File: src/rtl/mips_pipeline_pkg.sv
// Shared constants and types for the MIPS32 pipeline control blocks.
package mips_pipeline_pkg;

  localparam int unsigned REG_ADDR_WIDTH = 5;
  localparam int unsigned ZERO_REG       = 0;

  // Hazard sequencer states.
  typedef enum logic [0:0] {
    RUN     = 1'b0,
    MD_WAIT = 1'b1
  } state_t;

endpackage : mips_pipeline_pkg

File: src/rtl/load_use_hazard_detect.sv
// Combinational load-use comparator: flags an ID source that depends on a load in EX.
module load_use_hazard_detect #(
  parameter int unsigned REG_ADDR_WIDTH = mips_pipeline_pkg::REG_ADDR_WIDTH
) (
  input  logic [REG_ADDR_WIDTH-1:0] id_rs,
  input  logic [REG_ADDR_WIDTH-1:0] id_rt,
  input  logic                      id_uses_rs,
  input  logic                      id_uses_rt,
  input  logic                      id_ex_mem_read,
  input  logic                      id_ex_write_destination_reg,
  input  logic [REG_ADDR_WIDTH-1:0] id_ex_rd,
  output logic                      load_use
);

  import mips_pipeline_pkg::*;

  logic rd_live;
  logic rs_match;
  logic rt_match;

  // $zero never carries a real dependency, so a load targeting it cannot stall.
  always_comb begin
    rd_live  = id_ex_mem_read & id_ex_write_destination_reg &
               (id_ex_rd != REG_ADDR_WIDTH'(ZERO_REG));
    rs_match = id_uses_rs & (id_rs == id_ex_rd);
    rt_match = id_uses_rt & (id_rt == id_ex_rd);
    load_use = rd_live & (rs_match | rt_match);
  end

endmodule : load_use_hazard_detect

File: src/rtl/pipeline_hazard_controller.sv
// Stall/flush sequencer for the 5-stage pipeline: load-use, branch flush and
// multi-cycle mul/div handshake, plus a saturating stall-cycle counter.
module pipeline_hazard_controller #(
  parameter int unsigned REG_ADDR_WIDTH  = mips_pipeline_pkg::REG_ADDR_WIDTH,
  parameter int unsigned MD_TIMEOUT      = 64,
  parameter int unsigned STALL_CNT_WIDTH = 32
) (
  input  logic                       clock,
  input  logic                       reset,
  input  logic [REG_ADDR_WIDTH-1:0]  id_rs,
  input  logic [REG_ADDR_WIDTH-1:0]  id_rt,
  input  logic                       id_uses_rs,
  input  logic                       id_uses_rt,
  input  logic                       id_is_muldiv,
  input  logic                       id_ex_mem_read,
  input  logic                       id_ex_write_destination_reg,
  input  logic [REG_ADDR_WIDTH-1:0]  id_ex_rd,
  input  logic                       ex_branch_taken,
  input  logic                       md_done,
  output logic                       pc_write,
  output logic                       if_id_write,
  output logic                       if_id_flush,
  output logic                       id_ex_bubble,
  output logic                       md_start,
  output logic                       md_error,
  output logic [STALL_CNT_WIDTH-1:0] stall_cycles
);

  import mips_pipeline_pkg::*;

  // Counter must be able to hold MD_TIMEOUT itself.
  localparam int unsigned WAIT_W = $clog2(MD_TIMEOUT + 1);

  state_t              state_q;
  state_t              state_d;
  logic [WAIT_W-1:0]   wait_q;
  logic [WAIT_W-1:0]   wait_d;
  logic                set_error;
  logic                load_use;

  load_use_hazard_detect #(
    .REG_ADDR_WIDTH (REG_ADDR_WIDTH)
  ) u_load_use (
    .id_rs                       (id_rs),
    .id_rt                       (id_rt),
    .id_uses_rs                  (id_uses_rs),
    .id_uses_rt                  (id_uses_rt),
    .id_ex_mem_read              (id_ex_mem_read),
    .id_ex_write_destination_reg (id_ex_write_destination_reg),
    .id_ex_rd                    (id_ex_rd),
    .load_use                    (load_use)
  );

  // Mealy next-state and control outputs; hazards resolve in the same cycle.
  always_comb begin
    state_d      = state_q;
    wait_d       = wait_q;
    set_error    = 1'b0;
    pc_write     = 1'b1;
    if_id_write  = 1'b1;
    if_id_flush  = 1'b0;
    id_ex_bubble = 1'b0;
    md_start     = 1'b0;

    if (reset) begin
      pc_write     = 1'b0;
      if_id_write  = 1'b0;
      if_id_flush  = 1'b1;
      id_ex_bubble = 1'b1;
      state_d      = RUN;
      wait_d       = '0;
    end else begin
      case (state_q)
        RUN: begin
          if (ex_branch_taken) begin
            // ID instruction is squashed, so its hazards are irrelevant.
            if_id_flush  = 1'b1;
            id_ex_bubble = 1'b1;
          end else if (load_use) begin
            pc_write     = 1'b0;
            if_id_write  = 1'b0;
            id_ex_bubble = 1'b1;
          end else if (id_is_muldiv) begin
            md_start     = 1'b1;
            pc_write     = 1'b0;
            if_id_write  = 1'b0;
            id_ex_bubble = 1'b1;
            state_d      = MD_WAIT;
            wait_d       = '0;
          end
        end
        MD_WAIT: begin
          if (md_done) begin
            state_d = RUN;
          end else if (wait_q == WAIT_W'(MD_TIMEOUT)) begin
            // Give up on the unit but let the instruction advance.
            set_error = 1'b1;
            state_d   = RUN;
          end else begin
            pc_write     = 1'b0;
            if_id_write  = 1'b0;
            id_ex_bubble = 1'b1;
            wait_d       = wait_q + WAIT_W'(1);
          end
        end
        default: begin
          state_d = RUN;
        end
      endcase
    end
  end

  // State, wait counter, sticky error and saturating stall counter.
  always_ff @(posedge clock) begin
    if (reset) begin
      state_q      <= RUN;
      wait_q       <= '0;
      md_error     <= 1'b0;
      stall_cycles <= '0;
    end else begin
      state_q <= state_d;
      wait_q  <= wait_d;
      if (set_error) begin
        md_error <= 1'b1;
      end
      if (!pc_write && (stall_cycles != '1)) begin
        stall_cycles <= stall_cycles + STALL_CNT_WIDTH'(1);
      end
    end
  end

endmodule : pipeline_hazard_controller

File: config.mk
export PLATFORM = ihp-sg13g2
export DESIGN_NAME = pipeline_hazard_controller
export DESIGN_NICKNAME = d
export VERILOG_FILES = /design/src/rtl/mips_pipeline_pkg.sv /design/src/rtl/load_use_hazard_detect.sv /design/src/rtl/pipeline_hazard_controller.sv
export SDC_FILE = /design/constraint.sdc
export NUM_CORES = 1
export LEC_CHECK = 0
export BUFFER_PORTS_ARGS = -buffer_cell sg13g2_buf_2
export CAP_MARGIN = 20
export CORE_UTILIZATION = 45
export CTS_BUF_LIST = sg13g2_buf_8
export CTS_CLUSTER_DIAMETER = 60
export DETAILED_ROUTE_END_ITERATION = 8
export GPL_TIMING_DRIVEN = 0
export PLACE_DENSITY_LB_ADDON = 0.12
export SYNTH_ARGS = -nofsm -noshare
export SYNTH_HDL_FRONTEND = slang
export SYNTH_HIERARCHICAL = 1
export SYNTH_SLANG_ARGS = --single-unit
File: constraint.sdc
create_clock -name clock -period 3.5 [get_ports clock]
set_clock_uncertainty 0.15 [all_clocks]
set_input_delay 1.05 -clock clock [delete_from_list [all_inputs] [get_ports clock]]
set_output_delay 1.05 -clock clock [all_outputs]
set_load 0.005 [all_outputs]
# Yosys cells after proc, flatten, opt, wreduce, memory -nomap -nowiden
# Index checks and enable logic that the tools add are counted.
# word_totals
register_bits,41
in_bits,24
out_inout_bits,38
elab_cells,57
# op_classes
n_addsub,2
eq_ne,9
mux,31
n_bitwise,7
n_reduce_logical,4
# ops
cell,count
7-bit 2-to-1 mux,5
"32-bit by 1-bit adder with 32-bit output, second input constant",1
"32-bit != test, second input constant",1
1-bit 2-to-1 mux,22
7-bit one-hot mux with 2 select lines,1
5-bit == test,2
"2-bit != test, second input constant",5
"7-bit by 1-bit adder with 7-bit output, second input constant",1
"7-bit == test, second input constant",1
1-bit one-hot mux with 2 select lines,3
1-bit AND,5
5-bit AND reduction,1
5-bit nonzero test,1
1-bit logical AND,1
1-bit zero test,1
1-bit NOT,1
1-bit bitwise OR,1

# Depth between registers and ports, before layout
# Gate-level depths: netlist (run 1).
# depth
depth_word,10
depth_mapped,12
mapped_depth_nobuf,10

# By module
# The synthesis (run 1) kept the hierarchy.
# by_module_without_submodules
mod,n_inst,cells_each,area_per_inst_um2,seq_area_each_um2
pipeline_hazard_controller,1,241,3971.7,2008.5
load_use_hazard_detect,1,18,244.9,0.0

# Least setup slack after synthesis (run 1)
# No wires, ideal clock.
# synth_timing
path_kind,input to output
from,in id_ex_rd[3]
to,out pc_write
arrival_ps,2048
slack_ps,252
stages,11
n_path_buf,3
cell_sequence,xor2_1 > nor4_2 > nand3_1 > a21oi_1 > or2_1 > a21oi_1 > o21ai_1 > buf_2 > buf_2 > inv_1 > buf_1
# synth_via
elab_chain_cells,8
elab_cells_between_ends,12
classes_between,eq/ne: 2; mux: 4; bitwise: 5; reduce/logical: 1
# synth_rtl
element,line,text
"start, declared",pipeline_hazard_controller.sv:17,"input logic [REG_ADDR_WIDTH-1:0] id_ex_rd,"
5-bit == test (on tied branches),"load_use_hazard_detect.sv:25, load_use_hazard_detect.sv:26",
1-bit AND (on tied branches),"load_use_hazard_detect.sv:25, load_use_hazard_detect.sv:26",
1-bit bitwise OR,load_use_hazard_detect.sv:27,load_use = rd_live & (rs_match | rt_match);
1-bit AND *,load_use_hazard_detect.sv:27,
via load_use,pipeline_hazard_controller.sv:39,logic load_use;
1-bit 2-to-1 mux * (2 in series),--,
1-bit one-hot mux with 2 select lines *,--,
1-bit 2-to-1 mux *,--,
"end, declared",pipeline_hazard_controller.sv:20,"output logic pc_write,"
# Mark *: on every way through the listed nets, which the timed path passes. The rest lies on a longest branch.

# Worst setup path after layout (run 1)
# layout_timing
from,in id_ex_rd[3]
to,out id_ex_bubble
# layout_via
elab_chain_cells,8
elab_cells_between_ends,12
classes_between,eq/ne: 2; mux: 4; bitwise: 5; reduce/logical: 1
# layout_rtl
element,line,text
5-bit == test (on tied branches),"load_use_hazard_detect.sv:25, load_use_hazard_detect.sv:26",
1-bit AND (on tied branches),"load_use_hazard_detect.sv:25, load_use_hazard_detect.sv:26",
1-bit bitwise OR,load_use_hazard_detect.sv:27,
1-bit AND *,load_use_hazard_detect.sv:27,
via load_use,pipeline_hazard_controller.sv:39,
1-bit 2-to-1 mux *,pipeline_hazard_controller.sv:79,end else if (load_use) begin
1-bit 2-to-1 mux *,pipeline_hazard_controller.sv:75,if (ex_branch_taken) begin
1-bit one-hot mux with 2 select lines *,pipeline_hazard_controller.sv:73,case (state_q)
1-bit 2-to-1 mux *,pipeline_hazard_controller.sv:65,if (reset) begin
"end, declared",pipeline_hazard_controller.sv:23,"output logic id_ex_bubble,"
# Marks and branches as above.

==> flow_summary.yaml, run 1 <==
cells_and_area:
  regArea_um2: 2010
  final_nets: 425
  fillCellCount: 477
  antenna-diode-count: 0
  finalNonFillerCells: 406
  syn_to_final_growth_pct: 33.8
  drive_gt1_share_pct: 22.2
  multi_input_area_um2: 2070
  final_area_um2: 5640
global_route:
  grt_max_degree: 9
  antenna_found_initial: 0
  grt_pass1_vias: 2258
  grtUsageTotal_pct: 7.42
  grt_pass1_wl_mm: 14.3
  grt_overflow: 0
logic_synthesis:
  ys_warn_count: 4
  synth-seq-cells: 41
  synth_top_cells_by_area: "dfrbpq_1 48%, xor2_1 8.3%, nor2_1 5.2%"
  synth.most_common_cell: "dfrbpq_1"
  synth_largest_area_cell: "dfrbpq_1"
  ys_seq_area_share_pct: 47.6
  synth_top_flop_cell: "dfrbpq_1"
  synthTopCellsByCount: "41 x dfrbpq_1, 30 x nor2_1, 24 x xor2_1"
  synth-xor-area-share_pct: 10.3
  synth_area_per_cell_um2: 16.3
  synth_top_area_share_pct: 47.6
  syn_area_um2: 4220
  synth.area.mux_share_pct: 0.430
  synth_cells: 259
  ys_types: 32
  synth_comb_area_leader: "simple AND/OR/NAND/NOR gates"
  yosys.area_share.simple_pct: 28.7
  synth_compound_area_share_pct: 9.16
worst_hold_path:
  min_path_type: "flip-flop to flip-flop"
power_and_ir_drop:
  ir_drop_v: 0.00227
  p_per_area_nw_per_um2: 184
  p_leak_uw: 0.248
placed_design:
  dp.cells: 368
  placed_cell_area_um2: 5120
  globalplace.congestion: 0.503
  portBuffers: 61
  hpwl_mm: 6.64
floorplan:
  rows: 25
  ios: 62
  start_util_pct: 46.2
  die-area_um2: 17400
  die_h_um: 132
  core_area_um2: 9120
  die_w_um: 132
  taps: 0
cts:
  htree_levels: 3
  cts_hold_buf: 0
  insertion_delay_ps: 170
  clock-sinks: 41
  cts_tree: "done"
  clkTransAtPathRegs_ps: 30
  clock-root-buffer: "buf_8"
  numCtsBuffers: 9
  cts.path.max_buffers: 2
route:
  drtIter0Drc: 148
  drc: 0
  routed_wl_mm: 8.93
  drt_first_pass_iters: 4
  vias: 2200
  routedWlPerCell_um: 22.0
  vias_per_cell: 5.42
  antenna_left: 0
timing:
  tightest_slew_ps: 295
  slew_viol_final: 0
  post-route-min-period_ps: 3400
  setup_viol: 0
  drv_fanout: 0
  fmax_mhz: 294
  finalCritPeriodShare_pct: 97.3
  maxSlewHeadroom_pct: 88.2
  hold_viol_final: 0
setup_path:
  cp.required_ps: 2300
  cpPeakStageDelay_ps: 150
  start_kind: "primary input"
  crit_slowest_cell: "nor4_2"
  critPathArrivalTime_ps: 2200
  path_class: "primary input to primary output"
  crit_path_max_fanout: 3
  cp-end-kind: "primary output"
  worstPathCellList: "buf_2 -> xor2_1 -> nor4_2 -> nand3_1 -> a21oi_2 -> buf_2 -> buf_1 -> buf_1 -> buf_1 -> nor2_2 -> nand2b_1 -> a21oi_2 -> o21ai_1 -> buf_2"
status:
  status: "finished clean"
job:
  drv_cap: 0
[final timing paths]
check / slack [ps] / to / from / cells after the start
worst min-delay path: 130 / md_error / md_error / 2
worst min register to register: 130 / md_error / md_error / 2
worst max register to register: 1210 / stall_cycles[25] / wait_q[0] / 20
worst max-delay path: 100 / id_ex_bubble / id_ex_rd[3] / 14
[where the power goes]
part / switching (µW) / internal [µW] / total, µW
Sequential: 3.64 / 640 / 644
Clock: 129 / 195 / 324
Combinational: 35.1 / 32.7 / 67.8
[state kept, by name, summed over array words and instances, names as in the netlist]
| signal | count |
|---|---|
| state_q | 1 |
| stall_cycles | 32 |
| wait_q | 7 |
| md_error | 1 |
[logic make-up (layout without fill, tap and decap cells)]
group | Yosys count | in the layout
multiplexers | 1 | 1
flip-flops | 41 | 41
XOR/XNOR | 30 | 30
buffers and inverters | 22 | 129
AND/OR/NAND/NOR | 123 | 123
AO/OA/AOI/OAI | 41 | 41
other | 1 | 41
[cells in the final DEF, fill, tap and decap left out, types with 2 or more instances in the layout]
cell	n
buf_1	32
nand4_1	17
or3_1	8
and4_1	5
dfrbpq_1	41
xnor2_1	6
buf_8	14
and3_1	3
a21oi_1	20
tiehi	41
a21o_1	2
nand2_2	2
nand2b_1	4
xor2_1	24
nor2_1	29
a21oi_2	3
o21ai_1	14
nor2b_1	5
buf_2	61
nor3_1	3
nor4_2	4
inv_1	19
and2_1	7
nand2_1	11
nand3_1	19
buf_4	3
[area by class of cell]
| type | instances | share of cell area, % |
|---|---|---|
| flip-flops and latches | 41 | 35.6 |
| inverters | 12 | 1.16 |
| tie cells | 41 | 5.28 |
| clock inverters | 7 | 0.675 |
| repair buffers | 92 | 15.3 |
| plain buffers | 9 | 1.48 |
| clock buffers | 9 | 3.76 |
| multi-input cells | 195 | 36.7 |
[repair_timing]
action                     4_1_cts  5_1_grt
setup endpoints to repair        2       12
setup buffers                   27        6
pin swaps                       12        6
gates resized for setup         16        7
[stage by stage]
step	util (%)	total power, µW	TNS [ps]	hold slack [ps]	worst slack [ps]
CTS	62.6	1050	0	140	5.76
floorplan	-	679	0	119	252
finish	61.9	1040	0	133	95.9
global route	61.9	1070	-3.85	154	-3.85
detailed placement	56.1	705	-718	131	-388
global placement	55.5	702	-120	133	-88.8
[worst max-delay path: cells and delay by family]
family	cells	cell delay [ps]
XOR/XNOR	1	110
buffers and inverters	6	470
AO/OA/AOI/OAI	3	210
AND/OR/NAND/NOR	4	370
[per-layer routing]
| layer | routed length [µm] | up-vias | track usage [%] |
|---|---|---|---|
| Metal3 | 3420 | 40 | 10.1 |
| Metal2 | 5290 | 973 | 20.7 |
| Metal5 | 0 | - | 0 |
| Metal1 | - | 1187 | - |
| Metal4 | 214 | 0 | 0.271 |
Power figures use the tool's default switching activity.
==> run 2: changes to the inputs <==
ABC_AREA = 1   (was not set)
SETUP_SLACK_MARGIN = 0.02   (was not set)
==> flow_summary.yaml, run 2 <==
worst_hold_path:
  min_from: "md_error"
  min_path_type: "flip-flop to flip-flop"
  min_to: "md_error"
  min_path_cells: 2
logic_synthesis:
  synth_area_per_cell_um2: 13.6
  ys_warn_count: 4
  ys_types: 29
  synth_top_flop_cell: "dfrbpq_1"
  synth.most_common_cell: "nand2_1"
  synth_cells: 324
  ys_seq_area_share_pct: 45.5
  synth_largest_area_cell: "dfrbpq_1"
  synthTopCellsByCount: "65 x nand2_1, 48 x nor2_1, 41 x dfrbpq_1"
  synth_top_area_share_pct: 45.5
  synth_top_cells_by_area: "dfrbpq_1 46%, nand2_1 11%, nor2_1 7.9%"
  synth-seq-cells: 41
  syn_area_um2: 4410
cts:
  insertion_delay_ps: 170
  cts.path.max_buffers: 2
  htree_levels: 3
  clock-root-buffer: "buf_8"
  numCtsBuffers: 9
  clock-sinks: 41
  clkTransAtPathRegs_ps: 30
  cts_tree: "done"
route:
  drtIter0Drc: 107
  routedWlPerCell_um: 19.4
  wl_metal2_mm: 4.66
  vias_per_cell: 5.03
  routed_wl_mm: 8.86
  wl_metal4_um: 258
  drt_first_pass_iters: 4
  drc: 0
  wl_metal3_mm: 3.94
  vias: 2295
  antenna_left: 0
power_and_ir_drop:
  p_seq_share_pct: 61.6
  ir_drop_v: 0.00117
  p_int_uw: 868
  switching_share_pct: 16.6
  p_per_area_nw_per_um2: 182
  p_sw_uw: 173
  p_leak_uw: 0.245
  p_comb_share_pct: 7.4
  clock_power_share_pct: 31.0
global_route:
  grt_overflow: 0
  grt_max_degree: 9
  grt_pass1_wl_mm: 14.0
  antenna_found_initial: 0
  grt_pass1_vias: 2335
  grtUsageTotal_pct: 7.08
job:
  drv_cap: 0
placed_design:
  globalplace.congestion: 0.537
  portBuffers: 60
  hpwl_mm: 7.03
  place_ws_ps: -450
  dp.cells: 434
timing:
  tightest_slew_ps: 227
  fin_tns_setup_ps: 0
  rsz0062_at_grt: "false"
  setup_viol: 0
  maxSlewHeadroom_pct: 90.9
  slew_viol_final: 0
  finalWorstSetupSlack_ps: 164
  hold_viol_final: 0
  fmax_mhz: 300
  drv_fanout: 0
  post-route-min-period_ps: 3340
  finalCritPeriodShare_pct: 95.3
  hold_ws_ps: 132
cells_and_area:
  final_util_pct: 61.5
  drive_gt1_share_pct: 21.5
  most-common-layout-cells: "63 x nand2_1, 56 x buf_2, 44 x nor2_1, 42 x inv_1"
  top_register: "stall_cycles"
  top_regs: "stall_cycles x32, wait_q x7"
  syn_to_final_growth_pct: 29.7
  antenna-diode-count: 0
  final_nets: 475
  finalNonFillerCells: 456
  largest_reg_flops: 32
  final_common_cell: "nand2_1"
setup_path:
  r2r_slack_ps: 1270
  cp.required_ps: 2300
  crit_path_max_fanout: 3
  start_kind: "primary input"
  critPathArrivalTime_ps: 2140
  reg2reg_depth: 13
  cp-end-kind: "primary output"
  path_class: "primary input to primary output"
  worstReg2RegEnd: "stall_cycles[27]"
  worstReg2RegStart: "stall_cycles[0]"
floorplan:
  rows: 25
  start_util_pct: 47.5
  die_w_um: 134
  die-area_um2: 18000
  die_h_um: 134
  ios: 62
  taps: 0
  core_area_um2: 9300
status:
  status: "finished clean"
-- run 2: cell types whose count changed after synthesis, moves of 5 or more --
cell	change
nand2_1	+53
inv_1	+24
nor2_1	+18
xor2_1	-16
nand4_1	-9
or3_1	-8
nor3_1	+7
a21oi_1	+5
and2_1	-5
and4_1	-5
-- run 2: per-layer routing --
metal | up-vias | share of wire [%] | track usage, %
Metal5 | - | 0 | 0
Metal4 | 0 | 2.9 | 0.157
Metal3 | 49 | 44 | 11.2
Metal2 | 968 | 53 | 17.7
Metal1 | 1278 | - | -
-- run 2: worst max-delay path: stages --
cell and delay [ps]:
buf_2 60, xor2_1 120, nor2_1 60, nand3_1 60, a21oi_2 70, nor2_2 60
nand3_1 100, nand2b_1 70, nand2_2 60, nor2_2 70, nor2_2 40, o21ai_1 90
buf_2 140, inv_2 30, buf_2 70
-- run 2: worst max-delay path by stage --
stage | from | end | slack, ps
after floorplan | id_ex_rd[4] | pc_write | 50
after global placement | id_ex_rd[4] | pc_write | -390
after detailed placement | id_ex_rd[4] | pc_write | -450
after CTS | id_ex_rd[2] | pc_write | 20
after global routing | id_rs[4] | pc_write | 50
final | id_rs[4] | pc_write | 160
-- run 2: logic make-up after synthesis --
family                 Yosys count  synth area share (%)
AO/OA/AOI/OAI                   42                  8.84
XOR/XNOR                        16                  5.26
buffers and inverters           51                  8.14
AND/OR/NAND/NOR                173                  32.1
flip-flops                      41                  45.5
other                            1                 0.164
-- run 2: final cells by class --
cell class	count	area (µm²)
clock inverters	7	38.1
flip-flops and latches	41	2010
clock buffers	9	212
fillers	531	3580
tie cells	41	298
multi-input cells	231	2070
plain buffers	10	129
inverters	40	230
repair buffers	77	740
-- run 2: power by group through the flow --
| stage | registers, µW | logic [µW] | clock network, µW |
|---|---|---|---|
| after floorplan | 647 | 40.3 | 0 |
| after global placement | 648 | 63.7 | 0 |
| after detailed placement | 648 | 68.0 | 0 |
| after CTS | 642 | 72.1 | 335 |
| after global routing | 642 | 85.1 | 359 |
| final | 642 | 76.7 | 323 |
-- run 2: what timing repair did --
action | in CTS | in global routing
pin swaps | 6 | 11
setup buffers | 6 | 2
resized for setup | 7 | 11
endpoints found under the setup margin | 2 | 2
hold buffers | 0 | 0
-- run 2: metrics by stage --
stage	total power (µW)	instance area [µm²]
finish	1040	5720
global placement	711	5250
CTS	1050	5640
detailed placement	716	5320
global route	1090	5720
floorplan	688	4700
==> run 3: changes to the inputs <==
ABC_AREA = 0   (was 1)
CORE_MARGIN = 20   (was not set)
CTS_BUF_LIST = sg13g2_buf_4   (was sg13g2_buf_8)
==> flow_summary.yaml, run 3 (synthesis gave the netlist of run 1 again) <==
timing:
  slew_viol_final: 0
  fmax_mhz: 285
  finalCritPeriodShare_pct: 100
  rsz0062_at_grt: "true"
  post-route-min-period_ps: 3510
  setup_viol: 1
  finalWorstSetupSlack_ps: -7.05
  hold_viol_final: 0
  maxSlewHeadroom_pct: 87.2
  hold_ws_ps: 140
  tightest_slew_ps: 322
  drv_fanout: 0
placed_design:
  portBuffers: 61
  hpwl_mm: 6.83
  globalplace.congestion: 0.509
  dp.cells: 368
cells_and_area:
  top_regs: "stall_cycles x32, wait_q x7"
  syn_to_final_growth_pct: 34.8
  largest_reg_flops: 32
  fillCellCount: 464
  most-common-layout-cells: "67 x buf_2, 41 x dfrbpq_1, 41 x tiehi, 29 x nor2_1, 27 x buf_1"
  top_register: "stall_cycles"
  drive_gt1_share_pct: 23.6
  finalNonFillerCells: 407
  regArea_um2: 2010
  antenna-diode-count: 0
  final_common_cell: "buf_2"
  multi_input_area_um2: 2070
  final_nets: 426
cts:
  cts_hold_buf: 0
  clkTransAtPathRegs_ps: 50
  numCtsBuffers: 9
  clock-root-buffer: "buf_4"
  insertion_delay_ps: 220
  cts.path.max_buffers: 2
  clock-sinks: 41
  htree_levels: 3
  cts_tree: "done"
floorplan:
  die-area_um2: 18700
  taps: 0
  core_area_um2: 8750
  die_h_um: 137
  ios: 62
  die_w_um: 137
  rows: 24
  start_util_pct: 48.2
setup_path:
  r2r_slack_ps: 1160
  path_class: "primary input to primary output"
  reg2reg_depth: 21
  cp-startpoint: "id_ex_rd[3]"
  crit_path_max_fanout: 4
  worstReg2RegStart: "wait_q[0]"
  start_kind: "primary input"
  critPathArrivalTime_ps: 2310
  cp.required_ps: 2300
  cp-end-kind: "primary output"
  worstReg2RegEnd: "stall_cycles[25]"
route:
  drtIter0Drc: 165
  wl_metal4_um: 309
  wl_metal2_mm: 5.26
  drt_first_pass_iters: 4
  vias: 2201
  routed_wl_mm: 9.11
  routedWlPerCell_um: 22.4
  antenna_left: 0
  wl_metal3_mm: 3.51
  drc: 0
  vias_per_cell: 5.41
global_route:
  grt_pass1_wl_mm: 14.3
  antenna_found_initial: 0
  grt_max_degree: 9
  grtUsageTotal_pct: 6.70
  grt_pass1_vias: 2238
  grt_overflow: 0
worst_hold_path:
  min_from: "md_error"
  min_to: "md_error"
  min_path_type: "flip-flop to flip-flop"
  min_path_cells: 2
power_and_ir_drop:
  power_uw: 932
  p_per_area_nw_per_um2: 164
  ir_drop_v: 0.00153
  p_leak_uw: 0.219
status:
  status: "finished, violations left"
  violations: "setup timing"
job:
  drv_cap: 0
[run 3: cell type report]
class	count	area share [%]
clock buffer	9	2.30
inverter	12	1.24
multi-input combinational	195	36.4
sequential	41	35.3
buffer	8	1.21
clock inverter	7	0.670
timing repair buffer	94	17.6
tie	41	5.23
[run 3: worst max-delay path by stage]
stage / endpoint / slack (ps) / cells after the start
floorplan: pc_write / 250 / 11
global placement: pc_write / -80 / 13
detailed placement: pc_write / -360 / 15
CTS: id_ex_bubble / -60 / 18
global route: pc_write / -110 / 15
finish: pc_write / -7 / 15
[run 3: timing repair]
action,in CTS,in global routing
pin swaps,6,9
gates resized for setup,9,23
setup buffers,27,9
setup endpoints to repair,2,12
[run 3: metrics by stage]
stage,area [µm²],TNS [ps],utilization (%),worst slack [ps]
after floorplan,4510,0,-,252
after global placement,5060,-94.8,57.8,-75.7
after detailed placement,5120,-667,58.5,-363
after CTS,5540,-118,63.2,-61.1
after global routing,5680,-183,64.9,-106
final,5680,-7.05,64.9,-7.05
[run 3: per-layer routing]
layer	track usage, %	vias to the layer above	part of all wire (%)
Metal5	0	-	0.30
Metal4	0.442	3	3.4
Metal3	9.15	37	39
Metal2	18.5	977	58
Metal1	-	1184	-
[run 3: power breakdown]
group / switching [µW] / total (µW) / internal (µW)
combinational: 35.8 / 75.3 / 39.4
clock: 115 / 215 / 101
sequential: 3.49 / 641 / 637
[run 3: critical path, stage by stage]
cell and delay (ps):
buf_8 60, xor2_1 110, nor4_2 160, nand3_1 130
a21oi_2 100, buf_1 80, or2_1 80, a21oi_2 50
o21ai_1 60, buf_2 130, buf_8 80, buf_16 70
inv_4 20, buf_1 50, buf_2 70
